--- config.mk ---
export PLATFORM = ihp-sg13g2
export DESIGN_NAME = decoder_2x4
export DESIGN_NICKNAME = d
export VERILOG_FILES = /design/src/rtl/decoder_2x4.sv
export SDC_FILE = /design/constraint.sdc
export NUM_CORES = 1
export LEC_CHECK = 0
export CORE_AREA = 25 25 88 91
export CTS_CLUSTER_DIAMETER = 100
export DETAILED_ROUTE_END_ITERATION = 10
export DIE_AREA = 0 0 113 116
export DONT_BUFFER_PORTS = 1
export GPL_TIMING_DRIVEN = 0
export PLACE_DENSITY = 0.3
export SLEW_MARGIN = 20
export SYNTH_ARGS = -nofsm -noshare
export SYNTH_HDL_FRONTEND = slang
export SYNTH_SLANG_ARGS = --single-unit
--- constraint.sdc ---
create_clock -name clk -period 0.8 [get_ports clk]
set_input_delay 0.04 -clock clk [delete_from_list [all_inputs] [get_ports clk]]
set_output_delay 0.04 -clock clk [all_outputs]
set_load 0.005 [all_outputs]
--- src/rtl/decoder_2x4.sv ---
// decoder_2x4 -- 2-to-4 line decoder that drives a one-hot select, registered by default.
//   Parameters:
//     ACTIVE_LOW : 1 = the selected Y bit is 0 and the others are 1
//     REG_OUT    : 1 = Y/valid registered (1-cycle latency); 0 = combinational
//   Ports:
//     clk   : clock, rising edge
//     rst   : asynchronous reset, active-high (used only when REG_OUT=1)
//     en    : decode enable; 0 drives Y to the deasserted value and valid to 0
//     A, B  : select, A is the MSB
//     Y     : one-hot decoded select, bit {A,B} asserted
//     valid : Y carries a decoded select
module decoder_2x4 #(
  parameter bit ACTIVE_LOW = 1'b0,
  parameter bit REG_OUT    = 1'b1
) (
  input  logic       clk,
  input  logic       rst,
  input  logic       en,
  input  logic       A,
  input  logic       B,
  output logic [3:0] Y,
  output logic       valid
);

  localparam logic [3:0] IDLE = ACTIVE_LOW ? 4'b1111 : 4'b0000;

  logic [3:0] hot;
  logic       sel_ok;
  logic [3:0] y_next;
  logic       valid_next;

  // An unknown select falls into the default arm, so X/Z on A or B gives
  // the deasserted value instead of passing X on to downstream selects.
  always_comb begin
    hot    = '0;
    sel_ok = 1'b0;
    case ({A, B})
      2'b00:   begin hot = 4'b0001; sel_ok = 1'b1; end
      2'b01:   begin hot = 4'b0010; sel_ok = 1'b1; end
      2'b10:   begin hot = 4'b0100; sel_ok = 1'b1; end
      2'b11:   begin hot = 4'b1000; sel_ok = 1'b1; end
      default: begin hot = '0;      sel_ok = 1'b0; end
    endcase
    if (en == 1'b1 && sel_ok) begin
      valid_next = 1'b1;
      y_next     = ACTIVE_LOW ? ~hot : hot;
    end else begin
      valid_next = 1'b0;
      y_next     = IDLE;
    end
  end

  generate
    if (REG_OUT) begin : g_reg
      always_ff @(posedge clk or posedge rst) begin
        if (rst) begin
          Y     <= IDLE;
          valid <= 1'b0;
        end else begin
          Y     <= y_next;
          valid <= valid_next;
        end
      end
    end else begin : g_comb
      always_comb begin
        Y     = y_next;
        valid = valid_next;
      end
    end
  endgenerate

endmodule

[Word-level counts from Yosys, hierarchy flattened]
Index checks and enable logic that the tools add are counted.
Word-level totals
  bits in registers: 5
  logic and storage cells: 12
Operators by class
  eq/ne operators: 3
  multiplexer cells: 4
  reduce and logical (&&, ||, !) cells: 3
Operators by type and width (count)
  case mux 4 bit (4 select lines): 1
  == test 2 bit (second input constant): 2
  two-way mux 4 bit: 1
  OR reduction 4 bit: 1
  == test 2 x 1 -> 1 bit (second input constant): 1
  zero test 2 bit: 1
  two-way mux 1 bit: 2
  logical AND 1 bit: 1

[Depth between registers and ports, before layout]
  depth after elaboration: 5
  gate-level depth with buffers: 2
  depth with buffers taken out: 2

[Least setup slack after synthesis]
No wires, ideal clock.
  kind: in2reg
  start: in A
  end: reg Y[1]
  arrival time: 0.147 ns
  data required time: 0.682 ns
  slack: 0.535 ns
  stages: 2
  buffers on the path: 0
  cells stage by stage: inv_4 > and3_1
Between the ends
  cells in the longest elaborated chain, start to end: 3
  elaborated cells between the ends (all ways): 6
Ends and longest elaborated chain
  start: declaration: line 19  | input logic A,
  == test 2 bit (tied with other cells): line 37  | case ({A, B})
  case mux 4 bit (4 select lines) (*): line 37
  two-way mux 4 bit (*): line 44  | if (en == 1'b1 && sel_ok) begin
  net y_next[1]: line 29  | logic [3:0] y_next;
  end signal: assignment: line 60  | Y <= y_next;
  end: declaration: line 21  | output logic [3:0] Y,
Mark *: on every way through the listed nets, which the timed path passes. The rest lies on a longest branch.

[Worst setup path in the final report]
Ends and elaborated chain as after synthesis.

==> summary.txt <==
Status: completed
Final wirelength: 666 microns
Final Cell Area: 408 sq um
Vias in the first global route: 92
RePlAce Congestion: 0.520
Avg Synthesized Cell Area: 27.2 sq um
Peak fanout along the critical path: 3
Share of the synthesized area in the top cell type: 75.0%
Fin. Hold Viols: 0
Worst setup endpoint: Y[1]
Overall die width: 113 microns
Max-Cap Viols: 0
Final core utilization: 10.2%
Global route total overflow: 0
Synth area leaders: dfrbpq_1, nor3_2, and3_1, inv_4, inv_2
Worst min-delay path category: in -> async
CP Launch Type: input port
Seq cells post-synth: 5
Final Cycle Share: 72.1%
Biggest area consumer among synthesized cells: dfrbpq_1
Least-Margin Pin Slew: 0.125 ns
Tmin final: 0.577 ns
Nets: 25
Clock transition at the registers of the reported paths: 0.03 ns
Inst Count DP: 12
WL per Instance: 35.1 microns
Setup crit end kind: flip-flop
Pin count of the biggest net entering global routing: 6
CP Launch Point: A
Post-Layout Cell Count: 19
Power consumption: 0.511 mW
CTS H-Tree Depth: 1
Final setup violation count: 0
Worst path depth: 3
Routed Antenna Nets: 0
Crit-path slowest cell: dlygate4sd3_1
Site row count: 17
Synth Warn #: 1
Power per cell area: 1250 nW/um^2
Port bufs: 0
Metal2 WL: 206 microns
Antenna violations before repair: 0
RSZ-0062 raised after global routing: no
WHS: 0.124 ns
VDD IR max: 0.364 mV
Num CTS Buffers: 3
Sequential area share after synthesis: 75.0%
Leak: 224 nW
CP delay by family, top: buffers and inverters
Fmax: 1730 MHz
Residual DRC: 0
Total number of vias: 87
Antenna cell count: 0
Post-route setup TNS: 0 ns
CTS tree: done
Max Slew Vio Count: 0
WP buf/inv: 2
Netlist Area Pre-Place: 327 sq um
Gr usage total: 0.822%
Setup ws final: 0.223 ns
Root buffer cell: buf_2
IO Count: 10
Core area: 4010 sq um
Share of layout cells above drive strength 1: 36.8%
Crit path DAT: 0.60 ns
CTS sink cnt: 5
Cell Area, Placed: 327 sq um
Pins over their fanout limit: 0
Slew Limit Headroom: 95.0%
DP Worst Slack: 0.505 ns
CP Cell Sequence: dlygate4sd3_1, inv_4, and3_1
WS Path Type: in -> reg
FILL cells: 312
Required @ worst endpoint: 0.83 ns
Die height: 116 microns
Critical Path Max Stage Delay: 0.43 ns
Postcts setup bufs: 0
Cell variety after synth: 6
Tap Cells: 0
Metal3 WL: 460 microns
Drt via density: 4.58
1st-iter DRT viols: 0
First-pass GRT wire length: 907 microns
DP Wirelength: 576 microns
DR WL Metal4: 0 microns
Net count after synthesis: 17
Starting Density: 8.14%
Longest Clk Path Bufs: 2
Cell count after synthesis: 12
P&R area growth vs syn: 25.0%
TritonRoute pass-1 iters: 1
DIE AREA: 13100 sq um
cell families after synthesis:
family	after synthesis	synth area share, %
simple gates	4	17.8
buf+inv	3	7.22
flops	5	75.0
synthesized netlist by cell type (all sizes together):
master  n
and3    2
dfrbpq  5
inv     3
nor3    2
where the power goes:
part	switching (mW)	internal (mW)
sequential	0.00333	0.347
combinational	0.0110	0.0119
clock	0.0600	0.0771
registers in the layout, summed over array words and instances, names as in the netlist:
signal / cells
Y: 4
valid: 1
how the worst min path moves through the flow:
stage          from     to  slack, ns  cells after the start
2_1_floorplan    en  valid       0.07                      0
3_3_place_gp     en  valid       0.08                      0
3_5_place_dp     en  valid       0.08                      0
4_1_cts         rst   Y[1]       0.13                      1
5_1_grt         rst  valid       0.13                      1
6_report        rst   Y[1]       0.12                      1
cell type report:
cell class | count | area (sq um) | area share [%]
flip-flops and latches | 5 | 245 | 60.0
multi-input cells | 4 | 58.1 | 14.2
repair buffers | 3 | 49.0 | 12.0
clock buffers | 3 | 27.2 | 6.67
inverters | 3 | 23.6 | 5.78
clock inverters | 1 | 5.44 | 1.33
placed cells by master (no fill, tap or decap):
cell type,n
inv_2,1
inv_4,1
inv_1,2
buf_2,3
dlygate4sd3_1,3
dfrbpq_1,5
nor3_2,2
and3_1,2
metal layers:
metal	global-route usage (%)	vias to the layer above	share of wire [%]
Metal2	1.48	32	31
Metal3	1.76	0	69
Metal1	-	55	-
Metal5	0	-	0
Metal4	0	0	0
what timing repair did:
item | CTS | global route
resized for setup | 0 | 0
endpoints found under the hold margin | 5 | 0
hold buffers | 3 | 0
No activity file was read; power rests on OpenSTA's default activity.
